This design was run with a modified .lib file in place of the original IHP SG13G2 PDK's. Gate delays, capacitances and power were changed (see the excerpt below), so these are not the results of the original IHP SG13G2. The PDK's .lef, .gds and wire RC files are unchanged.

$ cat src/rtl/serial_pkg.sv
// Shared types and line-level constants for the serial frame receiver.
package serial_pkg;

    typedef enum logic [2:0] {
        IDLE   = 3'd0,
        DATA   = 3'd1,
        PARITY = 3'd2,
        STOP   = 3'd3,
        RESYNC = 3'd4
    } rx_state_e;

    localparam logic START_BIT  = 1'b0;
    localparam logic STOP_BIT   = 1'b1;
    localparam logic IDLE_LEVEL = 1'b1;

endpackage

$ cat src/rtl/serial_frame_rx_if.sv
// Valid/ready word port of the serial frame receiver, with per-word error flags.
interface serial_frame_rx_if #(
  parameter int DATA_W = 8
);
  logic [DATA_W-1:0] out_data;
  logic              out_valid;
  logic              out_ready;
  logic              parity_err;
  logic              frame_err;

  modport master (
    output out_data,
    output out_valid,
    output parity_err,
    output frame_err,
    input  out_ready
  );

  modport slave (
    input  out_data,
    input  out_valid,
    input  parity_err,
    input  frame_err,
    output out_ready
  );
endinterface

$ cat src/rtl/rx_out_slot.sv
// Single-entry valid/ready holding register; a completion arriving while the
// held word is not being accepted is dropped and flagged with an overrun pulse.
module rx_out_slot #(
  parameter int DATA_W = 8
) (
  input  logic              clk,
  input  logic              rst,
  input  logic              load_req_i,
  input  logic [DATA_W-1:0] data_i,
  input  logic              parity_err_i,
  input  logic              frame_err_i,
  input  logic              ready_i,
  output logic [DATA_W-1:0] data_o,
  output logic              valid_o,
  output logic              parity_err_o,
  output logic              frame_err_o,
  output logic              overrun_o
);
  logic [DATA_W-1:0] data_q, data_d;
  logic              valid_q, valid_d;
  logic              parity_err_q, parity_err_d;
  logic              frame_err_q, frame_err_d;
  logic              overrun_q, overrun_d;
  logic              slot_free;

  // An accept in the same cycle frees the slot for the incoming word.
  assign slot_free = !valid_q || ready_i;

  always_comb begin
    data_d       = data_q;
    valid_d      = valid_q;
    parity_err_d = parity_err_q;
    frame_err_d  = frame_err_q;
    overrun_d    = 1'b0;
    if (load_req_i && slot_free) begin
      data_d       = data_i;
      valid_d      = 1'b1;
      parity_err_d = parity_err_i;
      frame_err_d  = frame_err_i;
    end else begin
      if (valid_q && ready_i) valid_d = 1'b0;
      if (load_req_i)         overrun_d = 1'b1;
    end
  end

  always_ff @(posedge clk or posedge rst) begin
    if (rst) begin
      data_q       <= '0;
      valid_q      <= 1'b0;
      parity_err_q <= 1'b0;
      frame_err_q  <= 1'b0;
      overrun_q    <= 1'b0;
    end else begin
      data_q       <= data_d;
      valid_q      <= valid_d;
      parity_err_q <= parity_err_d;
      frame_err_q  <= frame_err_d;
      overrun_q    <= overrun_d;
    end
  end

  assign data_o       = data_q;
  assign valid_o      = valid_q;
  assign parity_err_o = parity_err_q;
  assign frame_err_o  = frame_err_q;
  assign overrun_o    = overrun_q;
endmodule

$ cat src/rtl/serial_frame_rx.sv
// Serial frame receiver: start bit, MSB-first payload, optional even parity,
// stop bit; completed words are handed to a single-entry output slot.
module serial_frame_rx
  import serial_pkg::*;
#(
  parameter int DATA_W    = 8,
  parameter bit PARITY_EN = 1'b1
) (
  input  logic                    clk,
  input  logic                    rst,
  input  logic                    si,
  input  logic                    si_en,
  serial_frame_rx_if.master       out_if,
  output logic                    overrun,
  output logic                    busy
);
  localparam int                CNT_W    = $clog2(DATA_W);
  localparam logic [CNT_W-1:0]  CNT_LAST = CNT_W'(DATA_W - 1);

  rx_state_e         state_q, state_d;
  logic [CNT_W-1:0]  cnt_q, cnt_d;
  logic [DATA_W-1:0] shreg_q, shreg_d;
  logic              par_q, par_d;
  logic              busy_q;
  logic              complete;
  logic              parity_ok;
  logic              stop_bad;

  always_comb begin
    state_d  = state_q;
    cnt_d    = cnt_q;
    shreg_d  = shreg_q;
    par_d    = par_q;
    complete = 1'b0;
    if (si_en) begin
      unique case (state_q)
        IDLE: begin
          if (si == START_BIT) begin
            state_d = DATA;
            cnt_d   = '0;
          end
        end
        DATA: begin
          shreg_d = {shreg_q[DATA_W-2:0], si};
          if (cnt_q == CNT_LAST) state_d = PARITY_EN ? PARITY : STOP;
          else                   cnt_d   = cnt_q + CNT_W'(1);
        end
        PARITY: begin
          par_d   = si;
          state_d = STOP;
        end
        STOP: begin
          complete = 1'b1;
          state_d  = (si == STOP_BIT) ? IDLE : RESYNC;
        end
        RESYNC: begin
          // A low stop bit must not be mistaken for the next start bit.
          if (si == IDLE_LEVEL) state_d = IDLE;
        end
        default: state_d = IDLE;
      endcase
    end
  end

  assign parity_ok = PARITY_EN ? !(^{shreg_q, par_q}) : 1'b1;
  assign stop_bad  = (si != STOP_BIT);

  always_ff @(posedge clk or posedge rst) begin
    if (rst) begin
      state_q <= IDLE;
      cnt_q   <= '0;
      shreg_q <= '0;
      par_q   <= 1'b0;
      busy_q  <= 1'b0;
    end else begin
      state_q <= state_d;
      cnt_q   <= cnt_d;
      shreg_q <= shreg_d;
      par_q   <= par_d;
      busy_q  <= (state_d != IDLE);
    end
  end

  rx_out_slot #(
    .DATA_W (DATA_W)
  ) u_slot (
    .clk          (clk),
    .rst          (rst),
    .load_req_i   (complete),
    .data_i       (shreg_q),
    .parity_err_i (!parity_ok),
    .frame_err_i  (stop_bad),
    .ready_i      (out_if.out_ready),
    .data_o       (out_if.out_data),
    .valid_o      (out_if.out_valid),
    .parity_err_o (out_if.parity_err),
    .frame_err_o  (out_if.frame_err),
    .overrun_o    (overrun)
  );

  assign busy = busy_q;
endmodule

$ cat src/flat_wrapper.sv
// flat-port wrapper written by rule: the top's interface ports become plain ports
module serial_frame_rx_flat import serial_pkg::*;
#(
  parameter int DATA_W    = 8,
  parameter bit PARITY_EN = 1'b1
)
  (clk, rst, si, si_en, overrun, busy, out_if_out_data, out_if_out_valid, out_if_parity_err, out_if_frame_err, out_if_out_ready);
  serial_frame_rx_if #(.DATA_W(DATA_W)) out_if_i ();
  input  logic clk;
  input  logic rst;
  input  logic si;
  input  logic si_en;
  output logic overrun;
  output logic busy;
  output wire logic [$bits(out_if_i.out_data)-1:0] out_if_out_data;
  output wire logic [$bits(out_if_i.out_valid)-1:0] out_if_out_valid;
  output wire logic [$bits(out_if_i.parity_err)-1:0] out_if_parity_err;
  output wire logic [$bits(out_if_i.frame_err)-1:0] out_if_frame_err;
  input wire logic [$bits(out_if_i.out_ready)-1:0] out_if_out_ready;
  assign out_if_out_data = out_if_i.out_data;
  assign out_if_out_valid = out_if_i.out_valid;
  assign out_if_parity_err = out_if_i.parity_err;
  assign out_if_frame_err = out_if_i.frame_err;
  assign out_if_i.out_ready = out_if_out_ready;
  serial_frame_rx #(.DATA_W(DATA_W), .PARITY_EN(PARITY_EN)) u_core (.clk(clk), .rst(rst), .si(si), .si_en(si_en), .out_if(out_if_i), .overrun(overrun), .busy(busy));
endmodule
$ cat config.mk
export PLATFORM = ihp-sg13g2
export DESIGN_NAME = serial_frame_rx_flat
export DESIGN_NICKNAME = d
export VERILOG_FILES = /design/src/rtl/serial_pkg.sv /design/src/rtl/serial_frame_rx_if.sv /design/src/rtl/rx_out_slot.sv /design/src/rtl/serial_frame_rx.sv /design/src/flat_wrapper.sv
export SDC_FILE = /design/constraint.sdc
export NUM_CORES = 1
export LEC_CHECK = 0
export ABC_CLOCK_PERIOD_IN_PS = 1700
export BUFFER_PORTS_ARGS = -buffer_cell sg13g2_buf_4
export CAP_MARGIN = 5
export CORE_AREA = 18 18 87 90
export CTS_CLUSTER_SIZE = 6
export DETAILED_ROUTE_END_ITERATION = 6
export DIE_AREA = 0 0 105 108
export GPL_TIMING_DRIVEN = 0
export LIB_FILES = /design/modified/sg13g2_stdcell_typ_1p20V_25C.lib
export PLACE_DENSITY = 0.73
export SETUP_SLACK_MARGIN = 0.4
export SLEW_MARGIN = 30
export SYNTH_ARGS = -nofsm -noshare
export SYNTH_HDL_FRONTEND = slang
export SYNTH_SLANG_ARGS = --single-unit
export TNS_END_PERCENT = 100
$ cat constraint.sdc
create_clock -name clk -period 1.7 [get_ports clk]
set_clock_uncertainty 0.05 [all_clocks]
set_input_delay 0.34 -clock clk [delete_from_list [all_inputs] [get_ports clk]]
set_output_delay 0.34 -clock clk [all_outputs]
set_load 0.02 [all_outputs]
$ cat ihp-sg13g2_excerpts/config.mk
# Some lines of ihp-sg13g2/config.mk
# The design's config.mk overrides what is set with ?=.
export DONT_USE_CELLS += \
sg13g2_lgcp_1 \
sg13g2_sighold \
sg13g2_slgcp_1 \
sg13g2_dfrbp_2
export MIN_ROUTING_LAYER    ?= Metal2
export MAX_ROUTING_LAYER    ?= Metal5
$ cat ihp-sg13g2_excerpts/tech.lef
# Some lines of ihp-sg13g2/lef/sg13g2_tech.lef
LAYER Metal1
  TYPE ROUTING ;
  DIRECTION HORIZONTAL ;
  PITCH 0.42 ;
  WIDTH 0.16 ;
END Metal1
LAYER Metal2
  TYPE ROUTING ;
  DIRECTION VERTICAL ;
  PITCH 0.48 ;
  WIDTH 0.20 ;
END Metal2
LAYER Metal3
  TYPE ROUTING ;
  DIRECTION HORIZONTAL ;
  PITCH 0.42 ;
  WIDTH 0.20 ;
END Metal3
LAYER Metal4
  TYPE ROUTING ;
  DIRECTION VERTICAL ;
  PITCH 0.48 ;
  WIDTH 0.20 ;
END Metal4
LAYER Metal5
  TYPE ROUTING ;
  DIRECTION HORIZONTAL ;
  PITCH 0.42 ;
  WIDTH 0.20 ;
END Metal5
# Some lines of ihp-sg13g2/lef/sg13g2_stdcell.lef
SITE CoreSite
  CLASS CORE ;
  SIZE 0.48 BY 3.78 ;
END CoreSite
$ cat ihp-sg13g2_excerpts/setRC.tcl
# Some lines of ihp-sg13g2/setRC.tcl
# Resistance in kohm and capacitance in pF, per um of wire. Final timing uses extracted values instead.
set_layer_rc -layer Metal2 -resistance 2.53519E-03 -capacitance 1.69121E-04
set_layer_rc -layer Metal3 -resistance 1.54329E-03 -capacitance 1.82832E-04
set_layer_rc -layer Metal4 -resistance 6.31424E-04 -capacitance 1.66454E-04
set_layer_rc -layer Metal5 -resistance 6.84051E-04 -capacitance 8.57431E-05
set_wire_rc -signal -resistance 2.07259E-03 -capacitance 1.73072E-04
set_wire_rc -clock -resistance 2.48603E-03 -capacitance 1.44812E-04
$ cat ihp-sg13g2_excerpts/modified/cells.lib
/* modified .lib (not the original values) */
/* An excerpt, not the whole library; the values are the modified ones that the flow read. It holds,
   for a selection of cell families, the type with the most total area after synthesis of run 1.
   Some cells of the worst setup path after layout of run 1 are included. Some of that path's arcs
   have their delay table, with only the index points near the path's slews and loads. Where several
   tables fit an arc's edges, the slowest sets its delay; tables that set no delay on this path are
   left out. The other tables are samples, cut to their first index points. Other cells, attributes
   and tables are omitted. */
/* /design/modified/sg13g2_stdcell_typ_1p20V_25C.lib (modified) */
library (sg13g2_stdcell_typ_1p20V_25C) {
  delay_model : table_lookup;
  capacitive_load_unit (1,pf);
  leakage_power_unit : "1pW";
  time_unit : "1ns";
  voltage_unit : "1V";
  nom_voltage : 1.2;
  power_lut_template (POWER_7x7ds1) {
    variable_1 : input_transition_time;
    variable_2 : total_output_net_capacitance;
  }
  lu_table_template (TIMING_DELAY_7x7ds1) {
    variable_1 : input_net_transition;
    variable_2 : total_output_net_capacitance;
  }
  power_lut_template (passive_POWER_7x1ds1) {
    variable_1 : input_transition_time;
  }
  cell (sg13g2_a21oi_1) {
    area : 9.072;
    cell_leakage_power : 212.927;
    pin (Y) {
      direction : "output";
      function : "!((A1*A2)+B1)";
      timing () {
        related_pin : "A1";
        timing_sense : negative_unate;
        timing_type : combinational;
        cell_rise (TIMING_DELAY_7x7ds1) {
          index_1 ("0.0186, 0.0966");
          index_2 ("0.001, 0.0234, 0.039");
          values ( \
            "0.068958, 0.262693, 0.395042", \
            "0.106792, 0.310408, 0.44338" \
          );
        }
      }
    }
    pin (A1) {
      direction : "input";
      capacitance : 0.00316462;
      rise_capacitance : 0.00313522;
      fall_capacitance : 0.00319402;
    }
    pin (A2) {
      direction : "input";
      capacitance : 0.00320196;
      rise_capacitance : 0.00325061;
      fall_capacitance : 0.00315332;
    }
    pin (B1) {
      direction : "input";
      capacitance : 0.0030222;
      rise_capacitance : 0.00309624;
      fall_capacitance : 0.00294818;
    }
  }
  cell (sg13g2_and3_1) {
    area : 12.7008;
    cell_leakage_power : 266.925;
    pin (X) {
      direction : "output";
      function : "(A*B*C)";
      timing () {
        related_pin : "A";
        timing_sense : positive_unate;
        timing_type : combinational;
        cell_rise (TIMING_DELAY_7x7ds1) {
          index_1 ("0.0186, 0.0966, 0.174");
          index_2 ("0.001, 0.0234");
          values ( \
            "0.105183, 0.193644", \
            "0.142389, 0.231447", \
            "0.169473, 0.260327" \
          );
        }
      }
    }
    pin (A) {
      direction : "input";
      capacitance : 0.00291608;
      rise_capacitance : 0.00290789;
      fall_capacitance : 0.00292425;
    }
    pin (B) {
      direction : "input";
      capacitance : 0.00289157;
      rise_capacitance : 0.00294001;
      fall_capacitance : 0.00284313;
    }
    pin (C) {
      direction : "input";
      capacitance : 0.00290085;
      rise_capacitance : 0.0029631;
      fall_capacitance : 0.0028386;
    }
  }
  cell (sg13g2_buf_16) {
    area : 45.36;
    pin (X) {
      direction : "output";
      function : "A";
      timing () {
        related_pin : "A";
        timing_sense : positive_unate;
        timing_type : combinational;
        cell_rise (TIMING_DELAY_7x7ds1) {
          index_1 ("0.0186, 0.0966");
          index_2 ("0.001, 0.3744");
          values ( \
            "0.0470145, 0.109151", \
            "0.0786324, 0.141772" \
          );
        }
      }
    }
    pin (A) {
      direction : "input";
      capacitance : 0.0218239;
      rise_capacitance : 0.0221898;
      fall_capacitance : 0.0214579;
    }
  }
  cell (sg13g2_buf_8) {
    area : 23.5872;
    cell_leakage_power : 976.693;
    pin (X) {
      direction : "output";
      function : "A";
    }
    pin (A) {
      direction : "input";
      capacitance : 0.0109642;
      rise_capacitance : 0.0111473;
      fall_capacitance : 0.0107811;
    }
  }
  cell (sg13g2_dfrbpq_1) {
    area : 48.9888;
    cell_leakage_power : 525.831;
    pin (Q) {
      direction : "output";
      function : "IQ";
    }
    pin (CLK) {
      direction : "input";
      capacitance : 0.00299125;
      rise_capacitance : 0.0032069;
      fall_capacitance : 0.00273967;
      internal_power () {
        rise_power (passive_POWER_7x1ds1) {
          index_1 ("0.0186, 0.0966");
          values ( \
            "0.0101631, 0.00980766" \
          );
        }
      }
    }
    pin (D) {
      direction : "input";
      capacitance : 0.00153319;
      rise_capacitance : 0.00152229;
      fall_capacitance : 0.0015441;
    }
    pin (RESET_B) {
      direction : "input";
      capacitance : 0.00549359;
      rise_capacitance : 0.00550432;
      fall_capacitance : 0.00548465;
    }
    ff (IQ,IQN) {
      clear : "RESET_B'";
      clocked_on : "CLK";
      next_state : "D";
    }
  }
  cell (sg13g2_dfrbpq_2) {
    area : 50.8032;
    pin (Q) {
      direction : "output";
      function : "IQ";
      timing () {
        related_pin : "CLK";
        timing_sense : non_unate;
        timing_type : rising_edge;
        cell_fall (TIMING_DELAY_7x7ds1) {
          index_1 ("0.0186, 0.0966");
          index_2 ("0.001, 0.0468");
          values ( \
            "0.206827, 0.28417", \
            "0.253423, 0.330676" \
          );
        }
      }
    }
    pin (CLK) {
      direction : "input";
      capacitance : 0.00300138;
      rise_capacitance : 0.0032174;
      fall_capacitance : 0.00274937;
    }
    pin (D) {
      direction : "input";
      capacitance : 0.00153714;
      rise_capacitance : 0.0015264;
      fall_capacitance : 0.0015479;
    }
    pin (RESET_B) {
      direction : "input";
      capacitance : 0.00554118;
      rise_capacitance : 0.00555237;
      fall_capacitance : 0.00553186;
    }
    ff (IQ,IQN) {
      clear : "RESET_B'";
      clocked_on : "CLK";
      next_state : "D";
    }
  }
  cell (sg13g2_inv_1) {
    area : 5.4432;
    cell_leakage_power : 122.856;
    pin (Y) {
      direction : "output";
      function : "!(A)";
    }
    pin (A) {
      direction : "input";
      capacitance : 0.00346961;
      rise_capacitance : 0.00353223;
      fall_capacitance : 0.00340701;
    }
  }
  cell (sg13g2_inv_4) {
    area : 10.8864;
    pin (Y) {
      direction : "output";
      function : "!(A)";
      timing () {
        related_pin : "A";
        timing_sense : negative_unate;
        timing_type : combinational;
        cell_rise (TIMING_DELAY_7x7ds1) {
          index_1 ("0.0186, 0.0966");
          index_2 ("0.001, 0.0936, 0.156");
          values ( \
            "0.0152061, 0.0768127, 0.116313", \
            "0.0282701, 0.11541, 0.156438" \
          );
        }
      }
    }
    pin (A) {
      direction : "input";
      capacitance : 0.0135775;
      rise_capacitance : 0.013821;
      fall_capacitance : 0.013334;
    }
  }
  cell (sg13g2_mux2_1) {
    area : 18.144;
    cell_leakage_power : 280.826;
    pin (X) {
      direction : "output";
      function : "(!S*A0)+(S*A1)";
      timing () {
        related_pin : "S";
        timing_sense : negative_unate;
        timing_type : combinational;
        when : "(A0 * !A1)";
        cell_fall (TIMING_DELAY_7x7ds1) {
          index_1 ("0.0186, 0.0966");
          index_2 ("0.001, 0.0234, 0.039");
          values ( \
            "0.128905, 0.190356, 0.223954", \
            "0.159953, 0.221337, 0.255049" \
          );
        }
      }
      internal_power () {
        related_pin : "S";
        rise_power (POWER_7x7ds1) {
          index_1 ("0.0186, 0.0966");
          index_2 ("0.001, 0.0234");
          values ( \
            "0.00626297, 0.00652559", \
            "0.00619995, 0.00644924" \
          );
        }
      }
    }
    pin (A0) {
      direction : "input";
      capacitance : 0.00414302;
      rise_capacitance : 0.00420628;
      fall_capacitance : 0.00407974;
    }
    pin (A1) {
      direction : "input";
      capacitance : 0.00429807;
      rise_capacitance : 0.00436108;
      fall_capacitance : 0.00423506;
    }
    pin (S) {
      direction : "input";
      capacitance : 0.00752496;
      rise_capacitance : 0.00759392;
      fall_capacitance : 0.007456;
    }
  }
  cell (sg13g2_nand2_1) {
    area : 7.2576;
    cell_leakage_power : 153.554;
    pin (Y) {
      direction : "output";
      function : "!(A*B)";
    }
    pin (A) {
      direction : "input";
      capacitance : 0.00383829;
      rise_capacitance : 0.00389376;
      fall_capacitance : 0.00378281;
    }
    pin (B) {
      direction : "input";
      capacitance : 0.0039609;
      rise_capacitance : 0.00411772;
      fall_capacitance : 0.00380407;
    }
  }
  cell (sg13g2_nand4_1) {
    area : 10.8864;
    pin (Y) {
      direction : "output";
      function : "!(A*B*C*D)";
      timing () {
        related_pin : "B";
        timing_sense : negative_unate;
        timing_type : combinational;
        cell_fall (TIMING_DELAY_7x7ds1) {
          index_1 ("0.0186, 0.0966");
          index_2 ("0.001, 0.0234, 0.039");
          values ( \
            "0.0990002, 0.346385, 0.516429", \
            "0.134975, 0.390903, 0.561781" \
          );
        }
      }
    }
    pin (A) {
      direction : "input";
      capacitance : 0.00381847;
      rise_capacitance : 0.00386029;
      fall_capacitance : 0.00377664;
    }
    pin (B) {
      direction : "input";
      capacitance : 0.00400375;
      rise_capacitance : 0.00413228;
      fall_capacitance : 0.00387521;
    }
    pin (C) {
      direction : "input";
      capacitance : 0.00402866;
      rise_capacitance : 0.0041741;
      fall_capacitance : 0.00388323;
    }
    pin (D) {
      direction : "input";
      capacitance : 0.00398912;
      rise_capacitance : 0.00415129;
      fall_capacitance : 0.00382697;
    }
  }
  cell (sg13g2_nor2b_2) {
    area : 12.7008;
    pin (Y) {
      direction : "output";
      function : "!(A+!B_N)";
      timing () {
        related_pin : "A";
        timing_sense : negative_unate;
        timing_type : combinational;
        cell_rise (TIMING_DELAY_7x7ds1) {
          index_1 ("0.0186, 0.0966");
          index_2 ("0.001, 0.0468");
          values ( \
            "0.029493, 0.160241", \
            "0.0492531, 0.194153" \
          );
        }
      }
    }
    pin (A) {
      direction : "input";
      capacitance : 0.00799703;
      rise_capacitance : 0.00821745;
      fall_capacitance : 0.00777662;
    }
    pin (B_N) {
      direction : "input";
      capacitance : 0.00377946;
      rise_capacitance : 0.00384228;
      fall_capacitance : 0.00371665;
    }
  }
  cell (sg13g2_nor3_1) {
    area : 9.072;
    cell_leakage_power : 107.445;
    pin (Y) {
      direction : "output";
      function : "!(A+B+C)";
    }
    pin (A) {
      direction : "input";
      capacitance : 0.00424548;
      rise_capacitance : 0.00418788;
      fall_capacitance : 0.00430307;
    }
    pin (B) {
      direction : "input";
      capacitance : 0.00426139;
      rise_capacitance : 0.00424784;
      fall_capacitance : 0.00427495;
    }
    pin (C) {
      direction : "input";
      capacitance : 0.00408725;
      rise_capacitance : 0.00419641;
      fall_capacitance : 0.00397809;
    }
  }
  cell (sg13g2_o21ai_1) {
    area : 9.072;
    cell_leakage_power : 127.906;
    pin (Y) {
      direction : "output";
      function : "!((A1+A2)*B1)";
      timing () {
        related_pin : "A1";
        timing_sense : negative_unate;
        timing_type : combinational;
        cell_rise (TIMING_DELAY_7x7ds1) {
          index_1 ("0.0186, 0.0966, 0.174");
          index_2 ("0.001, 0.0234, 0.039");
          values ( \
            "0.090236, 0.301896, 0.446828", \
            "0.12872, 0.345643, 0.490957", \
            "0.153743, 0.383083, 0.528929" \
          );
        }
      }
    }
    pin (A1) {
      direction : "input";
      capacitance : 0.00468645;
      rise_capacitance : 0.00481521;
      fall_capacitance : 0.0045577;
    }
    pin (A2) {
      direction : "input";
      capacitance : 0.00464343;
      rise_capacitance : 0.00490328;
      fall_capacitance : 0.00438359;
    }
    pin (B1) {
      direction : "input";
      capacitance : 0.00446139;
      rise_capacitance : 0.00458647;
      fall_capacitance : 0.0043363;
    }
  }
  cell (sg13g2_or2_2) {
    area : 10.8864;
    cell_leakage_power : 154.669;
    pin (X) {
      direction : "output";
      function : "(A+B)";
      timing () {
        related_pin : "A";
        timing_sense : positive_unate;
        timing_type : combinational;
        cell_rise (TIMING_DELAY_7x7ds1) {
          index_1 ("0.0186, 0.0966, 0.174");
          index_2 ("0.001, 0.0468");
          values ( \
            "0.101198, 0.210044", \
            "0.164345, 0.27436", \
            "0.207483, 0.320755" \
          );
        }
      }
    }
    pin (A) {
      direction : "input";
      capacitance : 0.00336484;
      rise_capacitance : 0.00334879;
      fall_capacitance : 0.00338091;
    }
    pin (B) {
      direction : "input";
      capacitance : 0.00312857;
      rise_capacitance : 0.00320036;
      fall_capacitance : 0.00305677;
    }
  }
  cell (sg13g2_xnor2_1) {
    area : 14.5152;
    cell_leakage_power : 264.883;
    pin (Y) {
      direction : "output";
      function : "!(A^B)";
      timing () {
        related_pin : "A";
        timing_sense : non_unate;
        timing_type : combinational;
        cell_rise (TIMING_DELAY_7x7ds1) {
          index_1 ("0.0186, 0.0966, 0.174");
          index_2 ("0.001, 0.0234");
          values ( \
            "0.0446048, 0.15286", \
            "0.067189, 0.179238", \
            "0.0812187, 0.202021" \
          );
        }
      }
      internal_power () {
        related_pin : "B";
        rise_power (POWER_7x7ds1) {
          index_1 ("0.0186, 0.0966, 0.174");
          index_2 ("0.001, 0.0234, 0.039");
          values ( \
            "0.00835239, 0.00831768, 0.00812819", \
            "0.00799834, 0.00816388, 0.00812365", \
            "0.0080042, 0.00817851, 0.00812077" \
          );
        }
      }
    }
    pin (A) {
      direction : "input";
      capacitance : 0.00624019;
      rise_capacitance : 0.00627703;
      fall_capacitance : 0.00620335;
    }
    pin (B) {
      direction : "input";
      capacitance : 0.00564802;
      rise_capacitance : 0.00567167;
      fall_capacitance : 0.00562438;
    }
  }
}
The following results are with the modified .lib, not the original.
## Yosys cells after proc, flatten, opt, wreduce, memory -nomap -nowiden

Cells that the tools add are included.
Widths: inputs -> output; s select.

- Memory bits (writable): 0
- Bits in latches: 0
- Input bits: 5
- ROM bits: 0
- Register bits: 28
- Memories: 0
- Logic and storage cells: 46
- Output and inout bits: 13

- Bitwise gates (word level): 1
- Divide/modulo/power cells: 0
- Shift-type cells: 0
- Reduce and logical (&&, ||, !) cells: 12
- Mux-type cells: 15
- Magnitude comparators: 0
- $add $sub $neg: 1
- Eq/ne operators: 7
- Multipliers: 0

Operators with widths:

| cell | number |
|---|---|
| $mux 3 | 7 |
| $pmux 3 s5 | 1 |
| $reduce_xor 9->1 | 1 |
| $eq 3x2->1 const B | 2 |
| $eq 3x3->1 const B | 2 |
| $mux 1 | 6 |
| $pmux 3 s2 | 1 |
| $ne 2x2->1 const B | 2 |
| $reduce_and 2->1 | 2 |
| $reduce_and 4->1 | 1 |
| $reduce_bool 2->1 | 2 |
| $add 3x1->3 const B | 1 |
| $eq 3x1->1 const B | 1 |
| $logic_not 3->1 | 1 |
| $reduce_bool 3->1 | 1 |
| $logic_and 1x1->1 | 2 |
| $logic_not 1->1 | 1 |
| $logic_or 1x1->1 | 1 |
| $not 1->1 | 1 |

## Logic depth before layout (Yosys ltp)

Gate-level depths: netlist of run 1.

- Depth in word-level cells: 5
- Gate-level depth with buffers: 6
- Gate-level depth less buffers: 5

## Cells and area by module

A second synthesis of run 1 with hierarchy kept.

- Cell total of the unflattened synthesis: 105
- Area total of the unflattened synthesis: 2278.8 um^2

By module, submodules not included:

| module | area an instance (um^2) | seq. area each (um^2) | times used | cells each |
|---|---|---|---|---|
| serial_frame_rx | 1435.2 | 783.8 | 1 | 76 |
| rx_out_slot | 843.7 | 587.9 | 1 | 29 |

## Least setup slack after synthesis of run 1

Ideal clock, no wire load.

- Path kind: input -> register
- Start point: input si_en
- End point: register u_core.u_slot.data_q[0], in the netlist u_core.u_slot.data_o[0]
- Data arrival time: 1.048 ns
- Stages: 4
- Slack: 0.452 ns
- Buffers on the path: 1
- Required time: 1.499 ns
- Library setup time: 0.151 ns
- Path through: nand4_1 > nor2b_2 > buf_8 > mux2_1

- Word-level cells in the longest chain between the ends: 2

RTL lines:

| element | RTL line | RTL |
|---|---|---|
| start: declaration | flat_wrapper.sv:12 | `input logic si_en;` |
| $mux 1 | serial_frame_rx.sv:35 | `if (si_en) begin` |
| $logic_and 1x1->1 | rx_out_slot.sv:35 | `if (load_req_i && slot_free) begin` |
| end signal: assignment | rx_out_slot.sv:54 | `data_q <= data_d;` |
| end: declaration | rx_out_slot.sv:19 | `logic [DATA_W-1:0] data_q, data_d;` |

Every way passes these cells.
A chain may end at the register's enable or synchronous reset.

## Worst setup path in the final report of run 1

- Start point: register u_core.state_q[2]
- End point: register u_core.u_slot.parity_err_q, in the netlist u_core.u_slot.parity_err_o

- Word-level cells in the longest chain between the ends: 4

RTL lines:

| element | RTL line | RTL |
|---|---|---|
| start: declaration | serial_frame_rx.sv:20 | `rx_state_e state_q, state_d;` |
| start signal: assignment | serial_frame_rx.sv:76 | `state_q <= state_d;` |
| $eq 3x2->1 | serial_frame_rx.sv:36 | `unique case (state_q)` |
| $mux 1 | serial_frame_rx.sv:36 |  |
| $mux 1 | serial_frame_rx.sv:35 |  |
| $logic_and 1x1->1 | rx_out_slot.sv:35 |  |
| end signal: assignment | rx_out_slot.sv:56 | `parity_err_q <= parity_err_d;` |
| end: declaration | rx_out_slot.sv:21 | `logic parity_err_q, parity_err_d;` |

Every way passes these cells.

## Use of the excerpt's cells after synthesis of run 1

Instances and area:

| cell | number | area of all instances (um^2) |
|---|---|---|
| dfrbpq_1 | 28 | 1371.7 |
| mux2_1 | 18 | 326.6 |
| xnor2_1 | 6 | 87.1 |
| o21ai_1 | 9 | 81.6 |
| buf_8 | 3 | 70.8 |
| a21oi_1 | 5 | 45.4 |
| nand2_1 | 6 | 43.5 |
| nor3_1 | 4 | 36.3 |
| inv_1 | 5 | 27.2 |
| and3_1 | 1 | 12.7 |
| nor2b_2 | 1 | 12.7 |
| inv_4 | 1 | 10.9 |
| nand4_1 | 1 | 10.9 |
| or2_2 | 1 | 10.9 |
| types not in the excerpt (12) | 19 | 194.0 |
| total | 108 | 2342.3 |

## Worst setup path after layout of run 1, arc by arc

With extracted wires. A load is pins plus wire; the timer also models wire resistance, so a delay can differ from the table's value at that load.

- Path kind: register -> register
- Clock arrival at the launching flip-flop: 0.1860 ns

Arc by arc:

| cell | arc | edge in and out | input wire delay (ns) | slew at the input (ns) | fanout | load capacitance (pF) | cell delay (ns) | arrival at the output (ns) |
|---|---|---|---|---|---|---|---|---|
| dfrbpq_2 | CLK to Q | rise to fall | 0.0000 | 0.0734 | 1 | 0.0126 | 0.2592 | 0.4452 |
| buf_8 | A to X | fall to fall | 0.0002 | 0.0404 | 2 | 0.0289 | 0.0699 | 0.5152 |
| buf_16 | A to X | fall to fall | 0.0004 | 0.0222 | 3 | 0.0166 | 0.0568 | 0.5724 |
| buf_1 | A to X | fall to fall | 0.0003 | 0.0162 | 1 | 0.0267 | 0.0956 | 0.6682 |
| buf_16 | A to X | fall to fall | 0.0006 | 0.0745 | 2 | 0.0197 | 0.0781 | 0.7469 |
| inv_4 | A to Y | fall to rise | 0.0002 | 0.0182 | 1 | 0.0074 | 0.0194 | 0.7665 |
| nand4_1 | B to Y | rise to fall | 0.0001 | 0.0136 | 1 | 0.0044 | 0.1342 | 0.9008 |
| buf_2 | A to X | fall to fall | 0.0000 | 0.1242 | 2 | 0.0180 | 0.1086 | 1.0094 |
| nor2b_2 | A to Y | fall to rise | 0.0003 | 0.0354 | 2 | 0.0196 | 0.0880 | 1.0977 |
| buf_8 | A to X | rise to rise | 0.0003 | 0.0931 | 3 | 0.0389 | 0.0897 | 1.1876 |
| buf_16 | A to X | rise to rise | 0.0006 | 0.0291 | 8 | 0.0741 | 0.0630 | 1.2513 |
| mux2_1 | S to X | rise to fall | 0.0010 | 0.0265 | 1 | 0.0038 | 0.1398 | 1.3922 |

- Data arrival time: 1.3922 ns
- Required time: 1.6939 ns
- Slack: 0.3018 ns

The following results are with the modified .lib, not the original.
==> results, run 1 <==
- The run finished with clean final reports.
- Yosys attributes the largest share of cell area to dfrbpq_1 59%, mux2_1 14%, xnor2_1 3.7%.
- Cells fill 63.9% of the core in the end.
- The total power after layout is 2.61 mW.
- Setup violations remaining at the end of the flow were counted as 0.
- The worst setup timing slack at the placement stage is -0.149 ns.
- TritonCTS built the clock tree.
- The final global-route overflow total is 0.
- Dividing the detail-routed wire length by the instance count gives 24.9 um.
- The number of sinks on the clock net is 28.
- The number of nets at the end of the flow is 163.
- The cell area after technology mapping is 0.00234 mm^2.
- The core footprint is 0.00467 mm^2.
- Once detailed placement completed, the half-perimeter wirelength came to 2550 um.
- Measured in cells, the most critical reg-to-reg path has a length of 11.
- The final antenna-violating net count is 0.
- In this run the register-to-register setup slack is 0.30 ns.
- The full die area is 0.0113 mm^2.
- The number of primary I/O pins is 18.
- The layout cell share with drive strength beyond 1 is 28.8%.
- In this run the core area contains 18 standard-cell rows.
- The via count of the routed design is 942.
- The source of the worst register-to-register timing path is u_core.state_q[2].
- The number of standard cells after synthesis is 108.
- The number of storage elements in the synthesis netlist is 28.
- Across all setup checks in the final design, the least slack found is 0.302 ns.
- The total track usage is 4.97%.
- The finished cells cover 0.00298 mm^2.
- The number of antenna violations at the first check in global routing came to 0.
- The hold path startpoint is si.
- The synthesized design spends more area on one cell type than any other, namely dfrbpq_1.
- Summing the sequential cell areas from Yosys gives 58.6% of the chip area.
- After synthesis, the netlist uses 26 different library cells.
- The first detailed-routing pass took 4 iterations.
- The H-tree was split into 2 levels.
- The number of buffers created by CTS is 5.
- For this floorplan the total number of well-tap instances is 0.
- Entering global routing, the biggest net connects 9 pins.
- The fmax is 715 MHz.
- The worst hold path passes through 2 cells.
- The number of max-fanout violations in the final report is 0.
- In this run the clock root is driven by a buf_2.
- For this design the static power due to leakage is 138 nW.
- Across the run, the number of max-cap violations was 0.
- The width of the die is 105 um.
- The global-route wire length before repair is 6110 um.
- The starting utilization of the core area is 50.2%.
- The maximum vdd drop is 5960 uV.
- At the end of routability-driven placement, the weighted congestion stood at 0.450.
- STA classifies the critical path startpoint as a flop.
- In this run the worst hold path is classified as primary input to flop.
- The latest clock arrival within the worst-skew pair is 0.19 ns.
- The reg-to-reg endpoint is u_core.u_slot.parity_err_o.
- The final hold slack is 0.303 ns.
- The worst path needs 1.40 ns of the cycle, external delays included.
- The layout has 214 filler cells.
- Once placement finished, the instance area stood at 0.00265 mm^2.
- During placement, the flow inserted port buffers numbering 17.
- The power density over the cells is 876 mW/mm^2.
- The via count of the first global-routing pass is 947.
- The detailed-route vias per instance is 6.04.
- STA classifies the critical path endpoint as a flop.
- The clock passes through at most 2 buffers.
- The worst endpoint required time is 1.69 ns.
- Setup repair after global routing could not meet its margin everywhere.
- The first routing iteration left 113 violations.
- The number of standard cells in the final layout excluding fillers is 156.
- The path type of the worst setup path is flop to flop.
- The end of the worst hold path is u_core.u_slot.frame_err_o.
- The clock-pin slew on the worst setup and hold paths is 0.07 ns.
- Data arrives at the worst endpoint at 1.39 ns.
- The worst path uses 82.2% of the clock period.
- After detailed routing, the number of remaining DRC violations is 0.
- The top cell type by area accounts for 58.6% of the synthesized area.
- The normalized max-slew margin is 91.3%.
- For this run, the number of Yosys warnings is 1.
- The post-synthesis net count is 113.
- Summed over all layers, the routed wires come to 3880 um.
- Measured along the y axis, the die boundary spans 108 um.
- The number of instances in the placed design is 134.
- The number of hold violations in the final report is 0.
- The number of max-slew violations in the final report is 0.
- At the pin with the least slew margin, the transition time is 0.218 ns.
- A synthesized cell averages 21.7 um^2.
- The growth of design area from synthesis to finish is 27.4%.
- The aggregate negative setup slack is 0 ns.
- 0 antenna diodes ended up in the layout.
- The largest fanout on the critical path is 8.
final cells by class:
| cell class | count | area, um^2 | share of cell area, % |
|---|---|---|---|
| flip-flops and latches | 28 | 1380 | 46.1 |
| multi-input cells | 69 | 856 | 28.7 |
| repair buffers | 43 | 579 | 19.4 |
| plain buffers | 5 | 87.1 | 2.92 |
| clock buffers | 5 | 45.4 | 1.52 |
| inverters | 6 | 39.9 | 1.34 |
how the worst max path moves through the flow:
stage | start | end | slack, ns | cells after the start
3_5_place_dp | u_core.state_q[1] | u_core.u_slot.data_o[5] | -0.15 | 7
3_3_place_gp | si_en | u_core.u_slot.data_o[6] | 0.29 | 5
4_1_cts | u_core.state_q[2] | u_core.cnt_q[1] | 0.38 | 7
6_report | u_core.state_q[2] | u_core.u_slot.parity_err_o | 0.30 | 11
2_1_floorplan | si_en | u_core.u_slot.data_o[0] | 0.45 | 4
5_1_grt | u_core.state_q[2] | u_core.u_slot.data_o[6] | 0.25 | 11
flip-flops by register name, indices dropped and copies added (netlist names):
name                        cells
u_core.shreg_q                  8
u_core.u_slot.parity_err_o      1
u_core.par_q                    1
u_core.state_q                  3
u_core.u_slot.overrun_o         1
u_core.u_slot.valid_o           1
u_core.u_slot.data_o            8
u_core.cnt_q                    3
u_core.busy                     1
u_core.u_slot.frame_err_o       1
cell families (layout without fill, tap and decap cells):
group,count (synthesis),count (layout),share of synthesized area [%]
flip-flops,28,28,58.6
AND/OR/NAND/NOR,25,25,9.76
AO/OA/AOI/OAI,18,18,7.43
multiplexers,18,18,13.9
buffers and inverters,11,59,5.34
XOR/XNOR,8,8,4.96
Yosys cell counts:
cell type / number
nand2_2: 1
xor2_1: 2
o21ai_1: 9
mux2_1: 18
buf_1: 1
a22oi_1: 3
nor3_1: 4
nor2_1: 4
and2_1: 1
nand4_1: 1
buf_8: 3
nor2b_2: 1
a21oi_1: 5
inv_4: 1
or2_2: 1
a221oi_1: 1
dfrbpq_1: 28
buf_2: 1
nand2_1: 6
xnor2_1: 6
nor3_2: 1
and3_1: 1
nor2b_1: 1
nand3_1: 1
nand2b_1: 2
inv_1: 5
worst max-delay path, stage by stage (launching register included):
cell      delay, ns
dfrbpq_2       0.26
buf_8          0.07
buf_16         0.06
buf_1          0.10
buf_16         0.08
inv_4          0.02
nand4_1        0.13
buf_2          0.11
nor2b_2        0.09
buf_8          0.09
buf_16         0.06
mux2_1         0.14
placed cells by master, fill, tap and decap left out:
cell type  instances
nor3_2             2
nand3_1            1
buf_16             3
inv_1              4
dfrbpq_1          25
xor2_1             2
or2_2              1
and3_1             1
a221oi_1           1
dfrbpq_2           3
buf_1             19
xnor2_1            6
nand2_1            5
nor2b_2            1
nor3_1             3
a22oi_1            3
nor2_1             4
nand4_1            1
buf_2              9
mux2_1            18
nor2b_1            1
inv_2              1
buf_8              4
o21ai_1            9
nand2b_1           2
inv_4              1
a21oi_1            5
nand2_2            2
and2_1             1
buf_4             18
power breakdown:
part / total (mW) / internal, mW / switching [mW]
Sequential: 1.37 / 1.20 / 0.173
Clock: 0.206 / 0.0652 / 0.141
Combinational: 1.04 / 0.569 / 0.471
Total: 2.61 / 1.83 / 0.784
per-layer routing:
layer   vias up  track usage (%)  wire length (um)
Metal1      490                -                 -
Metal2      420             13.5              2300
Metal3       32             6.77              1430
Metal4        0            0.329               142
Metal5        -                0                 0
what timing repair did:
item	4_1_cts	5_1_grt
hold buffers	0	0
setup endpoints to repair	23	20
setup buffers	11	6
pin swaps	6	4
resized for setup	13	7
No activity file was read; power rests on OpenSTA's default activity.
==> run 2, diff against run 1 <==
--- a/config.mk
+++ b/config.mk
@@ -5,7 +5,7 @@
 export SDC_FILE = /design/constraint.sdc
 export NUM_CORES = 1
 export LEC_CHECK = 0
-export ABC_CLOCK_PERIOD_IN_PS = 1700
+export ABC_CLOCK_PERIOD_IN_PS = 1320
 export BUFFER_PORTS_ARGS = -buffer_cell sg13g2_buf_4
 export CAP_MARGIN = 5
 export CORE_AREA = 18 18 87 90
==> constraint.sdc (replaced) <==
create_clock -name clk -period 1.32 [get_ports clk]
set_clock_uncertainty 0.05 [all_clocks]
set_input_delay 0.264 -clock clk [delete_from_list [all_inputs] [get_ports clk]]
set_output_delay 0.264 -clock clk [all_outputs]
set_load 0.02 [all_outputs]
The following results are with the modified .lib, not the original.
==> results, run 2 (same netlist as run 1, synthesis figures left out) <==
- In the final timing run, aggregate negative setup slack is -0.282 ns.
- The first-pass iteration count of the detailed router is 4.
- Detailed routing placed a total of 279 um of wire on Metal4.
- The count of input and output buffers is 17.
- The number of max-fanout violations in the final report came to 0.
- The completed layout was analyzed and its total power is 3.70 mW.
- The run finished, with violations left.
- For this design, the slowest cell found on the critical path is dfrbpq_2.
- Buffers inserted during clock tree synthesis total 5.
- For this run, the slowest stage of the critical path takes 0.26 ns.
- The worst setup path is captured at a flop.
- The largest fanout on the critical path is 8.
- The fmax is 735 MHz.
- At the placement stage, the worst setup path has a slack of -0.430 ns.
- After legalization and detailed placement, the total HPWL measured 2650 um.
- The number of hold buffers added after CTS is 0.
- Data on the critical path is required at its endpoint by 1.32 ns.
- At the pin with the least slew margin, the transition time is 0.228 ns.
- The starting utilization of the core area is 50.2%.
- The average detailed-routed wire length per instance is 27.0 um.
- Data arrives at the worst endpoint at 1.36 ns.
- The critical path goes through buf_8, buf_16, buf_4, buf_8, inv_4, nand4_1, buf_2, nor2b_2, buf_8, buf_16, mux2_1.
- Setup repair after global routing could not meet its margin everywhere.
- The number of hold violations in the final report is 0.
- The area growth from synthesis to layout is 41.3%.
- The longest clock path from root to sink contains 2 buffers.
- In this run the standard cell core region covers 0.00467 mm^2.
- The via count of the routed design is 1065.
- Across every metal layer, demand over resource in global routing totals 5.32%.
- The floorplan has 18 rows.
- The count of H-tree levels built during CTS is 2.
- Of the cells placed in the final design, the portion with a size suffix greater than 1 is 39.9%.
- The number of antenna violations at the first check in global routing is 0.
- The detailed router put a total of 2540 um of wire on Metal2.
- After detailed routing, the total wire length is 4540 um.
- Measured against its own limit, the worst slew margin works out to 90.9%.
- Setup slack on the critical path of the routed design comes to -0.0400 ns.
- The worst hold path belongs to the class primary input to asynchronous set/reset pin.
- Entering global routing, the biggest net connects 9 pins.
- Summed over all cells, the static leakage comes to 132 nW.
- At the later pin of the worst-skew pair, clock insertion delay measures 0.19 ns.
- The setup path with the least slack is of type flop to flop.
- After layout, the worst path uses 103% of the clock period.
- The number of antenna diodes is 0.
- The cell occurring most often along the worst timing path is buf_8.
- Using the TritonRoute via totals, the vias-per-cell ratio works out to 6.34.
- The checks that failed: negative setup slack.
- In the layout the commonest cells are 22 x buf_1, 21 x dfrbpq_1, 19 x buf_4, 18 x mux2_1, 10 x buf_2.
- The number of max-slew violations in the final report is 0.
- After detailed routing, the Metal3 layer carries 1720 um of wire.
- The design received a total of 0 well taps at floorplan.
- The time the worst path needs with I/O delays and setup is 1.36 ns.
- The final antenna-violating net count is 0.
- The width of the die is 105 um.
- The number of nets at the end of the flow is 172.
- The detailed router finished its first iteration with 118 violations.
- IR analysis of the VDD net gives a maximum drop of 5220 uV.
- The tree is rooted in a buf_2.
- The library cell used most frequently in the layout, excluding fill and tap cells, is buf_1.
- Measured along the y axis, the die boundary spans 108 um.
- The global placer's final weighted congestion is 0.450.
- The DRC violations left is 0.
- For this design the ratio of total power to cell area is 1120 mW/mm^2.
- The final global-route overflow total is 0.
- The full die area is 0.0113 mm^2.
- Setup violations remaining at the end of the flow were counted as 12.
- TritonCTS built the clock tree.
- The first global-routing pass estimated 6580 um of wire.
- After clock tree synthesis, the clock-pin slew on the worst setup and hold paths is 0.07 ns.
- STA classifies the critical path startpoint as a flop.
- The via count of the first global-routing pass is 1039.
- 18 I/O pins were placed.
- The clock net in this run drives a total of 28 sinks.
- Max-cap violations in this run came to 0.
- Signal routing reaches up to Metal4.
- Once layout is complete, the utilization of the core stands at 70.9%.
-- run 2: power breakdown --
group	internal, mW	switching (mW)	total [mW]
Clock	0.111	0.189	0.301
Sequential	1.55	0.235	1.79
Combinational	0.911	0.701	1.61
Total	2.57	1.13	3.70
-- run 2: layer usage --
layer | global-route usage (%) | vias up
Metal3 | 7.46 | 43
Metal4 | 0.206 | 0
Metal5 | 0 | -
Metal2 | 14.4 | 507
Metal1 | - | 515
-- run 2: timing repair --
action	CTS	global route
setup endpoints to repair	28	32
setup buffers	19	7
gates resized for setup	23	26
pin swaps	13	15
cloned	0	0
-- run 2: worst max-delay path: cells and delay by family, from the launching register on --
family,cells,cell delay [ns]
AND/OR/NAND/NOR,2,0.21
buffers and inverters,8,0.57
multiplexers,1,0.14
flip-flops,1,0.26
-- run 2: worst paths after layout --
kind                                         startpoint                      end  depth (start not counted)  slack, ns
max in group asynchronous                           rst        u_core.shreg_q[4]                          4       0.56
worst min-delay path                                rst    u_core.u_slot.valid_o                          2       0.24
min in group clk                                     si        u_core.shreg_q[0]                          2       0.25
worst max-delay path                  u_core.state_q[2]  u_core.u_slot.data_o[4]                         11      -0.04
worst min register to register  u_core.u_slot.data_o[2]  u_core.u_slot.data_o[2]                          1       0.33
worst max register to register        u_core.state_q[2]  u_core.u_slot.data_o[4]                         11      -0.04
-- run 2: per-stage QoR --
step	area [um^2]	hold slack (ns)	instances
after CTS	3050	0.223	161
after global placement	2620	0.315	125
after floorplan	2370	0.310	108
after detailed placement	2680	0.318	134
final	3310	0.241	168
after global routing	3310	0.222	168
-- run 2: cell type report --
class                      instances  area, um^2
buffer                             5         109
clock buffer                       8        67.1
fill                             188        1360
inverter                           6        45.4
multi-input combinational         69         893
sequential                        28        1380
timing repair buffer              52         811
==> run 3, diff against run 2 <==
--- a/config.mk
+++ b/config.mk
@@ -8,13 +8,13 @@
 export ABC_CLOCK_PERIOD_IN_PS = 1320
 export BUFFER_PORTS_ARGS = -buffer_cell sg13g2_buf_4
 export CAP_MARGIN = 5
-export CORE_AREA = 18 18 87 90
+export CORE_AREA = 18 18 84 87
 export CTS_CLUSTER_SIZE = 6
 export DETAILED_ROUTE_END_ITERATION = 6
-export DIE_AREA = 0 0 105 108
+export DIE_AREA = 0 0 102 105
 export GPL_TIMING_DRIVEN = 0
 export LIB_FILES = /design/modified/sg13g2_stdcell_typ_1p20V_25C.lib
-export PLACE_DENSITY = 0.73
+export PLACE_DENSITY = 0.78
 export SETUP_SLACK_MARGIN = 0.4
 export SLEW_MARGIN = 30
 export SYNTH_ARGS = -nofsm -noshare
The following results are with the modified .lib, not the original.
==> results, run 3 (same netlist as run 1, synthesis figures left out) <==
- The via count of the first global-routing pass was 1012.
- The congestion estimate from routability-driven global placement came to 0.466.
- Setup repair after global routing could not meet its margin everywhere.
- The setup path with the least slack is of type flop to flop.
- The share of the clock period used by the worst path is 105%.
- The final number of setup-violating endpoints is 10.
- The number of primary I/O pins is 18.
- The wire-length estimate of the detail-placed layout is 2600 um.
- After detailed placement, the total cell area comes to 0.00268 mm^2.
- The number of nets at the end of the flow is 170.
- The number of hold violations in the final report is 0.
- The site row count is 18.
- The max-capacitance violation count is 0.
- The number of buffers created by CTS is 5.
- TritonCTS built the clock tree.
- The post-route cell area is 0.00319 mm^2.
- The layout cell share with drive strength beyond 1 is 38.6%.
- The count of H-tree levels built during CTS is 2.
- The transition time at the pin with the least slew margin is 0.242 ns.
- The first global-routing pass estimated 5990 um of wire.
- In this run the horizontal extent of the chip is 102 um.
- The full die area is 0.0107 mm^2.
- The total power after layout is 3.55 mW.
- The detailed-route wire length is 4100 um.
- From bottom edge to top edge, the die measures 105 um.
- The number of max-fanout violations in the final report came to 0.
- Buffers inserted to repair hold after CTS numbered 0.
- The final antenna-violating net count is 0.
- The critical path starts at u_core.state_q[2].
- The min-delay analysis places its worst path in the category primary input to flop.
- The core footprint is 0.00447 mm^2.
- The analysis attributes to cell leakage a power of 125 nW.
- The maximum vdd drop is 8010 uV.
- The clock net in this run drives a total of 28 sinks.
- The arrival time at the worst endpoint is 1.37 ns.
- The worst setup path is launched from a flop.
- The detailed-route vias per instance is 5.98.
- The number of antenna violations at the first check in global routing is 0.
- The filler cells instantiated in the layout total 169.
- The via count of the routed design is 992.
- The top cell types in the final layout, fill and taps aside, are 22 x buf_1, 22 x dfrbpq_1, 20 x buf_4, 18 x mux2_1, 11 x buf_2.
- The latest clock arrival within the worst-skew pair is 0.18 ns.
- The flow inserted 0 tap cells.
- The time the worst path needs with I/O delays and setup is 1.38 ns.
- Entering global routing, the biggest net connects 9 pins.
- The normalized max-slew margin is 90.3%.
- For the worst setup path, the data required time is 1.31 ns.
- Port buffering added 17 buffers.
- The number of antenna diodes in the final layout is 0.
- After layout, the worst setup slack is -0.0641 ns.
- The fmax is 722 MHz.
- The utilization after layout is 71.3%.
- The average detailed-routed wire length per instance is 24.7 um.
- The clock-pin slew on the worst setup and hold paths is 0.08 ns.
- The largest fanout on the critical path is 8.
- The number of max-slew violations in the final report is 0.
- The final global-route overflow total is 0.
- The power density over the cells is 1110 mW/mm^2.
- The checks that failed: negative setup slack.
- Relative to the synthesized area, the layout overhead comes to 36.3%.
- The endpoint kind of the worst setup timing path is a flop.
- In this run the critical register-to-register path is launched from u_core.state_q[2].
- The tree is rooted in a buf_2.
- For this block, the initial DRC count from the detailed router was 77.
- The flow ran to the end, but the final reports show violations.
- Before antenna repair, the detailed router went through 4 iterations.
- For this configuration, the core starts out at a cell density of 52.4%.
- The hold path startpoint is si.
- No sink is reached through more buffers than the 2 on the longest clock path.
- Global routing used 5.13% of the available tracks.
- For this run, design rule violations remaining after detail routing come to 0.
-- run 3: path summary, 6_finish.rpt --
| kind | cells after the start | endpoint | slack [ns] |
|---|---|---|---|
| min reg2reg | 1 | u_core.u_slot.data_o[2] | 0.34 |
| min | 2 | u_core.shreg_q[0] | 0.24 |
| min in group asynchronous | 3 | u_core.cnt_q[0] | 0.45 |
| max | 10 | u_core.u_slot.data_o[6] | -0.06 |
| max in group asynchronous | 4 | u_core.u_slot.data_o[0] | 0.50 |
| max reg2reg | 10 | u_core.u_slot.data_o[6] | -0.06 |
-- run 3: timing repair --
item / 4_1_cts / 5_1_grt
setup endpoints to repair: 28 / 28
pin swaps: 13 / 11
resized for setup: 24 / 17
setup buffers: 16 / 8
-- run 3: report_power, final --
part           total, mW  internal, mW  switching, mW
clock network      0.296         0.112          0.185
registers           1.78          1.55          0.231
logic               1.48         0.823          0.652
total               3.55          2.48           1.07
-- run 3: through the flow --
step                      TNS [ns]  instances  setup WS [ns]  hold slack (ns)
after floorplan                  0        108          0.102            0.310
after global placement     -0.0847        125        -0.0139            0.316
after detailed placement     -4.19        134         -0.405            0.317
after CTS                        0        158        0.00528            0.235
after global routing         -1.23        166         -0.122            0.237
final                       -0.551        166        -0.0641            0.237
-- run 3: layer usage --
metal   global-route usage, %  wire length, um  vias to the layer above
Metal1                      -                -                      511
Metal5                      0                0                        -
Metal2                   14.2             2370                      448
Metal3                   7.28             1510                       33
Metal4                  0.142              209                        0
-- run 3: layout make-up --
type                    count  area [um^2]  share of cell area (%)
plain buffers               5          109                    3.41
inverters                   6         45.4                    1.42
flip-flops and latches     28         1380                    43.3
multi-input cells          69          891                    27.9
repair buffers             50          697                    21.8
clock buffers               8         67.1                    2.10
-- run 3: worst max-delay path, cell delays in order (launching register included) --
cell and delay (ns):
dfrbpq_2 0.26, buf_8 0.07, buf_16 0.06, buf_4 0.06
inv_4 0.02, nand4_1 0.23, buf_2 0.13, nor2b_2 0.08
buf_8 0.09, buf_16 0.06, mux2_1 0.14
